===== src/rtl/mem_port_arbiter_if.sv =====
// Bus bundle between the two requesters (fetch, data), the shared memory and the arbiter.
// The arbiter attaches through the slave modport; the environment drives through master.
interface mem_port_arbiter_if #(
  parameter int unsigned ADDR_W = 32,
  parameter int unsigned DATA_W = 32
) ();
  // Instruction-fetch side
  logic              IF_Req;
  logic [ADDR_W-1:0] IF_Addr;
  logic              IF_Grant;
  logic              IF_Valid;
  logic [DATA_W-1:0] IF_RData;
  // Data-memory side
  logic              DM_Req;
  logic              DM_Write;
  logic [ADDR_W-1:0] DM_Addr;
  logic [DATA_W-1:0] DM_WData;
  logic [1:0]        DM_ByteSel;
  logic              DM_Grant;
  logic              DM_Valid;
  logic [DATA_W-1:0] DM_RData;
  // Shared memory side
  logic              Mem_Req;
  logic              Mem_Write;
  logic [ADDR_W-1:0] Mem_Addr;
  logic [DATA_W-1:0] Mem_WData;
  logic [1:0]        Mem_ByteSel;
  logic              Mem_Ready;
  logic [DATA_W-1:0] Mem_RData;
  // Pipeline freeze
  logic              Stall;

  modport slave (
    input  IF_Req, IF_Addr,
    input  DM_Req, DM_Write, DM_Addr, DM_WData, DM_ByteSel,
    input  Mem_Ready, Mem_RData,
    output IF_Grant, IF_Valid, IF_RData,
    output DM_Grant, DM_Valid, DM_RData,
    output Mem_Req, Mem_Write, Mem_Addr, Mem_WData, Mem_ByteSel,
    output Stall
  );

  modport master (
    output IF_Req, IF_Addr,
    output DM_Req, DM_Write, DM_Addr, DM_WData, DM_ByteSel,
    output Mem_Ready, Mem_RData,
    input  IF_Grant, IF_Valid, IF_RData,
    input  DM_Grant, DM_Valid, DM_RData,
    input  Mem_Req, Mem_Write, Mem_Addr, Mem_WData, Mem_ByteSel,
    input  Stall
  );
endinterface


===== src/rtl/mem_port_arbiter.sv =====
// Arbitrates a single-port memory between instruction fetch and data access.
// Data wins by default; fetch wins once it has lost MAX_FETCH_WAIT grants in a row.
module mem_port_arbiter #(
  parameter int unsigned ADDR_W         = 32,
  parameter int unsigned DATA_W         = 32,
  parameter int unsigned MAX_FETCH_WAIT = 4
) (
  input  logic              Clock,
  input  logic              Reset,
  mem_port_arbiter_if.slave bus
);

  localparam int unsigned     CntW   = $clog2(MAX_FETCH_WAIT + 1);
  localparam logic [CntW-1:0] CntMax = CntW'(MAX_FETCH_WAIT);

  typedef enum logic [1:0] {StIdle, StBusyIf, StBusyDm} state_e;

  state_e            state_q, state_d;
  logic [CntW-1:0]   cnt_q, cnt_d;
  logic              if_grant_q, if_grant_d;
  logic              dm_grant_q, dm_grant_d;
  logic              if_valid_q, if_valid_d;
  logic              dm_valid_q, dm_valid_d;
  logic [DATA_W-1:0] if_rdata_q, if_rdata_d;
  logic [DATA_W-1:0] dm_rdata_q, dm_rdata_d;
  logic              mem_write_q, mem_write_d;
  logic [ADDR_W-1:0] mem_addr_q, mem_addr_d;
  logic [DATA_W-1:0] mem_wdata_q, mem_wdata_d;
  logic [1:0]        mem_bytesel_q, mem_bytesel_d;
  logic              if_wins;

  // Fetch overrides data only when it is starved and still asking.
  assign if_wins = bus.IF_Req && (!bus.DM_Req || (cnt_q == CntMax));

  // Next-state: arbitrate in idle, wait for memory completion in busy.
  always_comb begin
    state_d       = state_q;
    cnt_d         = cnt_q;
    if_grant_d    = 1'b0;
    dm_grant_d    = 1'b0;
    if_valid_d    = 1'b0;
    dm_valid_d    = 1'b0;
    if_rdata_d    = if_rdata_q;
    dm_rdata_d    = dm_rdata_q;
    mem_write_d   = mem_write_q;
    mem_addr_d    = mem_addr_q;
    mem_wdata_d   = mem_wdata_q;
    mem_bytesel_d = mem_bytesel_q;
    unique case (state_q)
      StIdle: begin
        if (!bus.IF_Req) cnt_d = '0;
        if (if_wins) begin
          state_d       = StBusyIf;
          if_grant_d    = 1'b1;
          cnt_d         = '0;
          mem_write_d   = 1'b0;
          mem_addr_d    = bus.IF_Addr;
          mem_wdata_d   = '0;
          mem_bytesel_d = 2'b00;
        end else if (bus.DM_Req) begin
          state_d       = StBusyDm;
          dm_grant_d    = 1'b1;
          if (bus.IF_Req && (cnt_q != CntMax)) cnt_d = cnt_q + CntW'(1);
          mem_write_d   = bus.DM_Write;
          mem_addr_d    = bus.DM_Addr;
          mem_wdata_d   = bus.DM_WData;
          mem_bytesel_d = bus.DM_ByteSel;
        end
      end
      StBusyIf: begin
        if (bus.Mem_Ready) begin
          state_d    = StIdle;
          if_valid_d = 1'b1;
          if_rdata_d = bus.Mem_RData;
        end
      end
      StBusyDm: begin
        if (bus.Mem_Ready) begin
          state_d    = StIdle;
          dm_valid_d = 1'b1;
          // Stores complete without disturbing the last load value.
          if (!mem_write_q) dm_rdata_d = bus.Mem_RData;
        end
      end
      default: state_d = StIdle;
    endcase
  end

  // State and registered outputs; reset abandons any transaction in flight.
  always_ff @(posedge Clock or negedge Reset) begin
    if (!Reset) begin
      state_q       <= StIdle;
      cnt_q         <= '0;
      if_grant_q    <= 1'b0;
      dm_grant_q    <= 1'b0;
      if_valid_q    <= 1'b0;
      dm_valid_q    <= 1'b0;
      if_rdata_q    <= '0;
      dm_rdata_q    <= '0;
      mem_write_q   <= 1'b0;
      mem_addr_q    <= '0;
      mem_wdata_q   <= '0;
      mem_bytesel_q <= 2'b00;
    end else begin
      state_q       <= state_d;
      cnt_q         <= cnt_d;
      if_grant_q    <= if_grant_d;
      dm_grant_q    <= dm_grant_d;
      if_valid_q    <= if_valid_d;
      dm_valid_q    <= dm_valid_d;
      if_rdata_q    <= if_rdata_d;
      dm_rdata_q    <= dm_rdata_d;
      mem_write_q   <= mem_write_d;
      mem_addr_q    <= mem_addr_d;
      mem_wdata_q   <= mem_wdata_d;
      mem_bytesel_q <= mem_bytesel_d;
    end
  end

  assign bus.IF_Grant    = if_grant_q;
  assign bus.IF_Valid    = if_valid_q;
  assign bus.IF_RData    = if_rdata_q;
  assign bus.DM_Grant    = dm_grant_q;
  assign bus.DM_Valid    = dm_valid_q;
  assign bus.DM_RData    = dm_rdata_q;
  // Decoded from state so reset drops the request without waiting for a clock.
  assign bus.Mem_Req     = (state_q != StIdle);
  assign bus.Mem_Write   = mem_write_q;
  assign bus.Mem_Addr    = mem_addr_q;
  assign bus.Mem_WData   = mem_wdata_q;
  assign bus.Mem_ByteSel = mem_bytesel_q;
  assign bus.Stall       = (bus.IF_Req & ~if_valid_q) | (bus.DM_Req & ~dm_valid_q);

endmodule


===== src/flat_wrapper.sv =====
// flat-port wrapper written by rule: the top's interface ports become plain ports
module mem_port_arbiter_flat 
#(
  parameter int unsigned ADDR_W         = 32,
  parameter int unsigned DATA_W         = 32,
  parameter int unsigned MAX_FETCH_WAIT = 4
)
  (Clock, Reset, bus_IF_Req, bus_IF_Addr, bus_DM_Req, bus_DM_Write, bus_DM_Addr, bus_DM_WData, bus_DM_ByteSel, bus_Mem_Ready, bus_Mem_RData, bus_IF_Grant, bus_IF_Valid, bus_IF_RData, bus_DM_Grant, bus_DM_Valid, bus_DM_RData, bus_Mem_Req, bus_Mem_Write, bus_Mem_Addr, bus_Mem_WData, bus_Mem_ByteSel, bus_Stall);
  mem_port_arbiter_if #(.ADDR_W(ADDR_W), .DATA_W(DATA_W)) bus_i ();
  input  logic Clock;
  input  logic Reset;
  input wire logic [$bits(bus_i.IF_Req)-1:0] bus_IF_Req;
  input wire logic [$bits(bus_i.IF_Addr)-1:0] bus_IF_Addr;
  input wire logic [$bits(bus_i.DM_Req)-1:0] bus_DM_Req;
  input wire logic [$bits(bus_i.DM_Write)-1:0] bus_DM_Write;
  input wire logic [$bits(bus_i.DM_Addr)-1:0] bus_DM_Addr;
  input wire logic [$bits(bus_i.DM_WData)-1:0] bus_DM_WData;
  input wire logic [$bits(bus_i.DM_ByteSel)-1:0] bus_DM_ByteSel;
  input wire logic [$bits(bus_i.Mem_Ready)-1:0] bus_Mem_Ready;
  input wire logic [$bits(bus_i.Mem_RData)-1:0] bus_Mem_RData;
  output wire logic [$bits(bus_i.IF_Grant)-1:0] bus_IF_Grant;
  output wire logic [$bits(bus_i.IF_Valid)-1:0] bus_IF_Valid;
  output wire logic [$bits(bus_i.IF_RData)-1:0] bus_IF_RData;
  output wire logic [$bits(bus_i.DM_Grant)-1:0] bus_DM_Grant;
  output wire logic [$bits(bus_i.DM_Valid)-1:0] bus_DM_Valid;
  output wire logic [$bits(bus_i.DM_RData)-1:0] bus_DM_RData;
  output wire logic [$bits(bus_i.Mem_Req)-1:0] bus_Mem_Req;
  output wire logic [$bits(bus_i.Mem_Write)-1:0] bus_Mem_Write;
  output wire logic [$bits(bus_i.Mem_Addr)-1:0] bus_Mem_Addr;
  output wire logic [$bits(bus_i.Mem_WData)-1:0] bus_Mem_WData;
  output wire logic [$bits(bus_i.Mem_ByteSel)-1:0] bus_Mem_ByteSel;
  output wire logic [$bits(bus_i.Stall)-1:0] bus_Stall;
  assign bus_i.IF_Req = bus_IF_Req;
  assign bus_i.IF_Addr = bus_IF_Addr;
  assign bus_i.DM_Req = bus_DM_Req;
  assign bus_i.DM_Write = bus_DM_Write;
  assign bus_i.DM_Addr = bus_DM_Addr;
  assign bus_i.DM_WData = bus_DM_WData;
  assign bus_i.DM_ByteSel = bus_DM_ByteSel;
  assign bus_i.Mem_Ready = bus_Mem_Ready;
  assign bus_i.Mem_RData = bus_Mem_RData;
  assign bus_IF_Grant = bus_i.IF_Grant;
  assign bus_IF_Valid = bus_i.IF_Valid;
  assign bus_IF_RData = bus_i.IF_RData;
  assign bus_DM_Grant = bus_i.DM_Grant;
  assign bus_DM_Valid = bus_i.DM_Valid;
  assign bus_DM_RData = bus_i.DM_RData;
  assign bus_Mem_Req = bus_i.Mem_Req;
  assign bus_Mem_Write = bus_i.Mem_Write;
  assign bus_Mem_Addr = bus_i.Mem_Addr;
  assign bus_Mem_WData = bus_i.Mem_WData;
  assign bus_Mem_ByteSel = bus_i.Mem_ByteSel;
  assign bus_Stall = bus_i.Stall;
  mem_port_arbiter #(.ADDR_W(ADDR_W), .DATA_W(DATA_W), .MAX_FETCH_WAIT(MAX_FETCH_WAIT)) u_core (.Clock(Clock), .Reset(Reset), .bus(bus_i));
endmodule

===== config.mk =====
export PLATFORM = asap7
export DESIGN_NAME = mem_port_arbiter_flat
export DESIGN_NICKNAME = d
export VERILOG_FILES = /design/src/rtl/mem_port_arbiter_if.sv /design/src/rtl/mem_port_arbiter.sv /design/src/flat_wrapper.sv
export SDC_FILE = /design/constraint.sdc
export NUM_CORES = 1
export LEC_CHECK = 0
export BUFFER_PORTS_ARGS = -buffer_cell BUFx2_ASAP7_75t_R
export CAP_MARGIN = 20
export CORE_MARGIN = 1
export CORE_UTILIZATION = 51
export CORNER = TC
export CTS_CLUSTER_SIZE = 24
export DETAILED_ROUTE_END_ITERATION = 8
export PLACE_DENSITY = 0.83
export SETUP_SLACK_MARGIN = 10.0
export SLEW_MARGIN = 25
export SYNTH_ARGS = -nofsm -noshare
export SYNTH_HDL_FRONTEND = slang
export SYNTH_SLANG_ARGS = --single-unit

===== constraint.sdc =====
# times in ps, capacitances in fF
create_clock -name Clock -period 270 [get_ports Clock]
set_input_delay 54 -clock Clock [delete_from_list [all_inputs] [get_ports Clock]]
set_output_delay 54 -clock Clock [all_outputs]
set_load 1 [all_outputs]

==> PnR_summary.wiki, run 1 <==
{| class="wikitable"
! Metric !! Value
|-
| CTS tree || built
|-
| Ports placed on the boundary || 273
|-
| Register area share after synthesis || 0.545
|-
| CTS H-Tree Depth || 4
|-
| Syn. warnings || 1
|-
| First-pass GRT wire length || 3.59 mm
|-
| Buffers from clock root to sink, at most || 2
|-
| Critical path fanouts, max || 64
|-
| Final standard cell count with taps included and fillers excluded || 1282
|-
| Site Rows || 50
|-
| Library cell with the largest summed area after synthesis || DFFASRHQNx1_ASAP7_75t_R
|-
| Critical path arrival || 342 ps
|-
| Relative contribution of combinational cells to total power || 0.444
|-
| Category of the critical setup timing path || flip-flop to flip-flop
|-
| Routed length per placed instance || 1.78 um
|-
| Area overhead of the layout relative to synthesis || 40.2%
|-
| Vias in the first global route || 7521
|-
| Final Slew Violations || 0
|-
| Total Wirelength || 2.28 mm
|-
| Total DRC errors in the routed layout || 0
|-
| Leakage power total || 89.1 nW
|-
| Area contributors post-synth || DFFASRHQNx1_ASAP7_75t_R (55%), NOR2x1_ASAP7_75t_R (8.9%), AO21x1_ASAP7_75t_R (8.7%)
|-
| Switching portion of total power || 0.349
|-
| Endpoints failing hold || 0
|-
| Commonest non-fill, non-tap cell in the layout || BUFx2_ASAP7_75t_R
|-
| First-pass iteration count of the detailed router || 4
|-
| Setup-failing EPs final || 0
|-
| Number of synthesized register bits || 140
|-
| Number of antenna cells inserted || 0
|-
| Number of nets still failing antenna checks after routing || 0
|-
| Final core occ || 0.734
|-
| Internal power consumption || 2.16 mW
|-
| Die Height || 15.8 um
|-
| Type of element capturing the critical path || flip-flop
|-
| Area fraction of the dominant cell type after synthesis || 0.545
|-
| Synth Cell Area || 97.4 um^2
|-
| Worst min-delay path class || input pin to flip-flop
|-
| Global placement routability congestion || 0.575
|-
| Peak VDD IR || 8820 uV
|-
| Clock tree root driver cell || BUFx4_ASAP7_75t_R
|-
| TritonCTS Sinks || 140
|-
| Die Wd || 15.8 um
|-
| Sequential Power Share || 0.379
|-
| Min Clock Period, post-route || 268 ps
|-
| Clock latency on the worst-skew pair || 83 ps
|-
| DR vias/cell || 5.92
|-
| Total CTS buffers || 17
|-
| FILL cells || 888
|-
| Most frequent cells in the layout || BUFx2_ASAP7_75t_R (342), INVx1_ASAP7_75t_R (173), DFFASRHQNx1_ASAP7_75t_R (140), TIEHIx1_ASAP7_75t_R (140)
|-
| Overall routing resource usage || 0.112
|-
| MaxCap Viol Count || 0
|-
| Clock Skew || 5.87 ps
|-
| Crit path launch type || flip-flop
|-
| Transition time at the pin with the least slew margin || 136 ps
|-
| Max-slew headroom at the worst pin || 0.574
|-
| Count of buffers inserted at the top-level ports || 272
|-
| Floorplan die area || 250 um^2
|-
| Share of post-route cells with drive strength above 1 || 0.384
|-
| Pin count of the biggest net entering global routing || 66
|-
| Total power density per cell area || 24200 mW/mm^2
|-
| Part of the cycle the worst path needs || 0.993
|-
| Clock power frac || 0.177
|-
| Core region area || 186 um^2
|-
| Post-detailed-placement half-perimeter wirelength || 1.69 mm
|-
| Initial drt markers || 267
|-
| Switching power summed over all nets || 1.15 mW
|-
| Clock-pin slew reported for the worst setup and hold paths after clock tree synthesis || 15 ps
|-
| Via count || 7595
|-
| Number of cells produced by synthesis || 676
|-
| Setup repair after global routing missed its margin || yes
|-
| Average footprint of a synthesized cell || 0.144 um^2
|-
| Initial standard-cell utilization of the core || 0.524
|-
| Result of the run || completed
|-
| FMAX || 3730 MHz
|-
| Placed insts || 1170
|-
| Final global-route overflow total || 0
|-
| Final #Nets || 1305
|-
| Count of distinct cell types in the synthesized netlist || 22
|-
| Data required time at the worst endpoint || 344 ps
|}
[timing repair]
action,CTS,global route
hold buffers,71,0
pin swaps,1,1
gates resized for setup,5,7
cloned,0,0
setup buffers,2,7
endpoints found under the setup margin,1,78
hold endpoints to repair,134,0
[cell usage after synthesis (all sizes together)]
cell	number
INV	174
DFFASRHQN	140
NOR2	99
AO21	97
BUF	41
NAND2	35
OAI22	35
OA22	32
OA21	5
AND2	4
AND3	3
AND4	3
AO32	3
AO22	1
OAI21	1
OR3	1
TIEHI	1
XOR2	1
[power by group through the flow]
stage | Combinational [mW] | Clock, mW | Sequential, mW
final | 1.47 | 0.586 | 1.25
after floorplan | 0.926 | 0 | 1.24
after detailed placement | 1.40 | 0 | 1.26
after global placement | 1.38 | 0 | 1.26
after global routing | 1.55 | 0.609 | 1.27
after CTS | 1.43 | 0.592 | 1.25
[layer usage]
| layer | wire length, um | GRT usage | vias to the layer above |
|---|---|---|---|
| M1 | - | - | 2927 |
| M2 | 697 | 0.227 | 3919 |
| M3 | 1060 | 0.214 | 597 |
| M4 | 367 | 0.0700 | 152 |
| M5 | 158 | 0.0474 | 0 |
| M6 | 0 | 0 | 0 |
| M7 | 0 | 0 | - |
[logic make-up (layout without fill, tap and decap cells)]
family / count (synthesis) / in the layout / synth area share
buf+inv: 215 / 582 / 0.123
flops: 140 / 140 / 0.545
simple gates: 145 / 145 / 0.131
compound gates: 174 / 174 / 0.199
other cells: 1 / 140 / 0.000449
xor+xnor: 1 / 1 / 0.00165
[critical path, stage by stage, from the launching register on]
cell	delay [ps]
DFFASRHQNx1_ASAP7_75t_R	63
BUFx3_ASAP7_75t_R	28
INVx1_ASAP7_75t_R	12
AND4x1_ASAP7_75t_R	32
BUFx10_ASAP7_75t_R	35
NOR2x1_ASAP7_75t_R	26
AO21x1_ASAP7_75t_R	26
[metrics by stage]
stage | TNS [ps] | power, mW | cell area [um^2] | setup slack [ps] | hold WS, ps
finish | 0 | 3.31 | 136 | 1.94 | 7.78
floorplan | 0 | 2.17 | 103 | 17.2 | 32.8
global route | -7.22 | 3.43 | 136 | -2.05 | 3.94
detailed placement | 0 | 2.66 | 125 | 9.59 | 57.5
CTS | 0 | 3.28 | 136 | 9.48 | 5.66
global placement | 0 | 2.64 | 125 | 13.2 | 57.0
[registers in the layout, summed over array words and instances (netlist names), 2 cells and up]
signal,count
u_core.bus.Mem_WData,32
u_core.state_q,2
u_core.bus.Mem_ByteSel,2
u_core.cnt_q,3
u_core.bus.Mem_Addr,32
u_core.bus.IF_RData,32
u_core.bus.DM_RData,32
[worst paths after layout]
check / from / end / slack [ps] / depth (start not counted)
max in group asynchronous: Reset / u_core.bus.IF_RData[29] / 154 / 4
min reg2reg: u_core.bus.Mem_WData[18] / u_core.bus.Mem_WData[18] / 57 / 1
max reg2reg: u_core.state_q[1] / u_core.bus.DM_RData[24] / 2 / 6
min: bus_DM_Req / u_core.cnt_q[2] / 8 / 2
min in group asynchronous: Reset / u_core.bus.Mem_WData[17] / 14 / 3
max: u_core.state_q[1] / u_core.bus.DM_RData[24] / 2 / 6
[area by class of cell]
class,instances,area [um^2],share of cell area
multi-input cells,320,32.4,0.238
tie cells,140,6.12,0.0449
flip-flops and latches,140,53.1,0.389
clock inverters,11,1.02,0.00748
well taps,100,2.92,0.0214
repair buffers,376,29.2,0.214
clock buffers,21,4.02,0.0295
inverters,174,7.65,0.0561
Note: power is estimated with default switching activity, not from simulation.
==> run 2, diff against run 1 <==
--- a/config.mk
+++ b/config.mk
@@ -8,11 +8,11 @@
 export BUFFER_PORTS_ARGS = -buffer_cell BUFx2_ASAP7_75t_R
 export CAP_MARGIN = 20
 export CORE_MARGIN = 1
-export CORE_UTILIZATION = 51
+export CORE_UTILIZATION = 35
 export CORNER = TC
-export CTS_CLUSTER_SIZE = 24
 export DETAILED_ROUTE_END_ITERATION = 8
-export PLACE_DENSITY = 0.83
+export MAX_ROUTING_LAYER = M5
+export PLACE_DENSITY = 0.61
 export SETUP_SLACK_MARGIN = 10.0
 export SLEW_MARGIN = 25
 export SYNTH_ARGS = -nofsm -noshare
==> run 2 against run 1 <==
Fmax grew 4.7%. Flip-flop and latch count is the same. Utilization shrank 23 points. Clock power grew 4.9%. Largest power group unchanged.
==> PnR_summary.wiki, run 2 (synthesis gave the netlist of run 1 again) <==
{| class="wikitable"
! Metric !! Value
|-
| Clock Skew || 5.52 ps
|-
| Critical path arrival || 318 ps
|-
| Initial standard-cell utilization of the core || 0.355
|-
| Final standard cell count with taps included and fillers excluded || 1296
|-
| TritonCTS Sinks || 140
|-
| Floorplan die area || 349 um^2
|-
| Routed length per placed instance || 1.79 um
|-
| Overall routing resource usage || 0.107
|-
| Post-detailed-placement half-perimeter wirelength || 1.75 mm
|-
| Most frequent cells in the layout || BUFx2_ASAP7_75t_R (341), INVx1_ASAP7_75t_R (173), DFFASRHQNx1_ASAP7_75t_R (140), TIEHIx1_ASAP7_75t_R (140), NOR2x1_ASAP7_75t_R (99)
|-
| Peak VDD IR || 10300 uV
|-
| Part of the cycle the worst path needs || 0.948
|-
| Site Rows || 61
|-
| Setup repair after global routing missed its margin || yes
|-
| Setup TNS || 0 ps
|-
| Setup-failing EPs final || 0
|-
| Core region area || 274 um^2
|-
| Total DRC errors in the routed layout || 0
|-
| Total CTS buffers || 17
|-
| Number of nets still failing antenna checks after routing || 0
|-
| Global placement routability congestion || 0.598
|-
| Total power density per cell area || 23900 mW/mm^2
|-
| Clock tree root driver cell || BUFx4_ASAP7_75t_R
|-
| Final Total Pwr || 3.28 mW
|-
| Vias in the first global route || 7248
|-
| Total Wirelength || 2.33 mm
|-
| Endpoints failing hold || 0
|-
| Worst hold margin || 7.75 ps
|-
| Area overhead of the layout relative to synthesis || 40.9%
|-
| M3 WL || 970 um
|-
| Category of the critical setup timing path || flip-flop to flip-flop
|-
| Leakage power total || 87.8 nW
|-
| CTS tree || built
|-
| Min setup slack post-route || 14.1 ps
|-
| Final Slew Violations || 0
|-
| M2 Routed Length || 899 um
|-
| Number of antenna cells inserted || 0
|-
| DP Area || 125 um^2
|-
| Type of element capturing the critical path || flip-flop
|-
| First-pass iteration count of the detailed router || 3
|-
| Final core occ || 0.501
|-
| Share of post-route cells with drive strength above 1 || 0.378
|-
| Clock latency on the worst-skew pair || 84 ps
|-
| Final global-route overflow total || 0
|-
| Crit path launch type || flip-flop
|-
| Sum of M4 wire segment lengths after detailed routing || 357 um
|-
| Count of buffers inserted at the top-level ports || 272
|-
| First-pass GRT wire length || 3.65 mm
|-
| Buffers from clock root to sink, at most || 2
|-
| Pin count of the biggest net entering global routing || 65
|-
| MaxCap Viol Count || 0
|-
| Die Height || 18.7 um
|-
| Final #Nets || 1297
|-
| Min Clock Period, post-route || 256 ps
|-
| Initial drt markers || 156
|-
| Result of the run || completed
|-
| Placement-stage worst setup slack || 10.6 ps
|-
| Transition time at the pin with the least slew margin || 89.9 ps
|-
| Clock-pin slew reported for the worst setup and hold paths after clock tree synthesis || 18 ps
|-
| Data required time at the worst endpoint || 332 ps
|-
| CTS H-Tree Depth || 4
|-
| Die Wd || 18.7 um
|-
| Area of all placed cells without fillers || 137 um^2
|-
| Critical path fanouts, max || 33
|-
| Ports placed on the boundary || 273
|-
| Via count || 7482
|-
| FMAX || 3910 MHz
|-
| Commonest non-fill, non-tap cell in the layout || BUFx2_ASAP7_75t_R
|-
| Worst min-delay path class || input pin to flip-flop
|-
| Placed insts || 1190
|-
| DR vias/cell || 5.77
|-
| Max-slew headroom at the worst pin || 0.719
|}
run 2: area by class of cell:
type	instances	area (um^2)
tap	122	3.56
inverter	174	7.65
fill	1466	137
timing repair buffer	368	28.2
clock inverter	13	2.52
clock buffer	19	3.78
tie	140	6.12
multi-input combinational	320	32.3
sequential	140	53.1
run 2: final timing paths:
| kind | cells past startpoint | to | slack (ps) | start |
|---|---|---|---|---|
| setup / recovery | 6 | u_core.bus.Mem_WData[29] | 14 | u_core.state_q[0] |
| hold / removal | 3 | u_core.bus.DM_RData[22] | 8 | bus_Mem_RData[22] |
| setup reg to reg | 6 | u_core.bus.Mem_WData[29] | 14 | u_core.state_q[0] |
| hold reg to reg | 1 | u_core.bus.Mem_WData[3] | 57 | u_core.bus.Mem_WData[3] |
| max in group asynchronous | 5 | u_core.bus.Mem_WData[5] | 172 | Reset |
| min in group asynchronous | 4 | u_core.bus.DM_RData[3] | 19 | Reset |
run 2: where the power goes:
part	total (mW)	internal [mW]	switching (mW)	leakage, nW
combinational	1.42	0.745	0.678	55.9
clock	0.615	0.323	0.292	7.52
sequential	1.25	1.05	0.193	24.4
total	3.28	2.12	1.16	87.8
run 2: timing repair:
item / CTS / global route
endpoints found under the setup margin: 17 / 18
resized for setup: 4 / 6
setup buffers: 2 / 0
pin swaps: 1 / 2
endpoints found under the hold margin: 123 / 3
hold buffers: 71 / 1
run 2: per-layer routing:
| metal | track usage | vias up | share of wire |
|---|---|---|---|
| M1 | - | 2911 | - |
| M2 | 0.189 | 3884 | 0.39 |
| M3 | 0.140 | 567 | 0.42 |
| M4 | 0.0529 | 120 | 0.15 |
| M5 | 0.0260 | 0 | 0.043 |
| M6 | - | 0 | 0 |
| M7 | - | - | 0 |
run 2: critical path, cell delays in order (launching register included):
cell and delay [ps]:
DFFASRHQNx1_ASAP7_75t_R 62, AND2x4_ASAP7_75t_R 26, BUFx3_ASAP7_75t_R 22, OA21x2_ASAP7_75t_R 36
BUFx10_ASAP7_75t_R 43, NAND2x1_ASAP7_75t_R 17, OAI22x1_ASAP7_75t_R 16
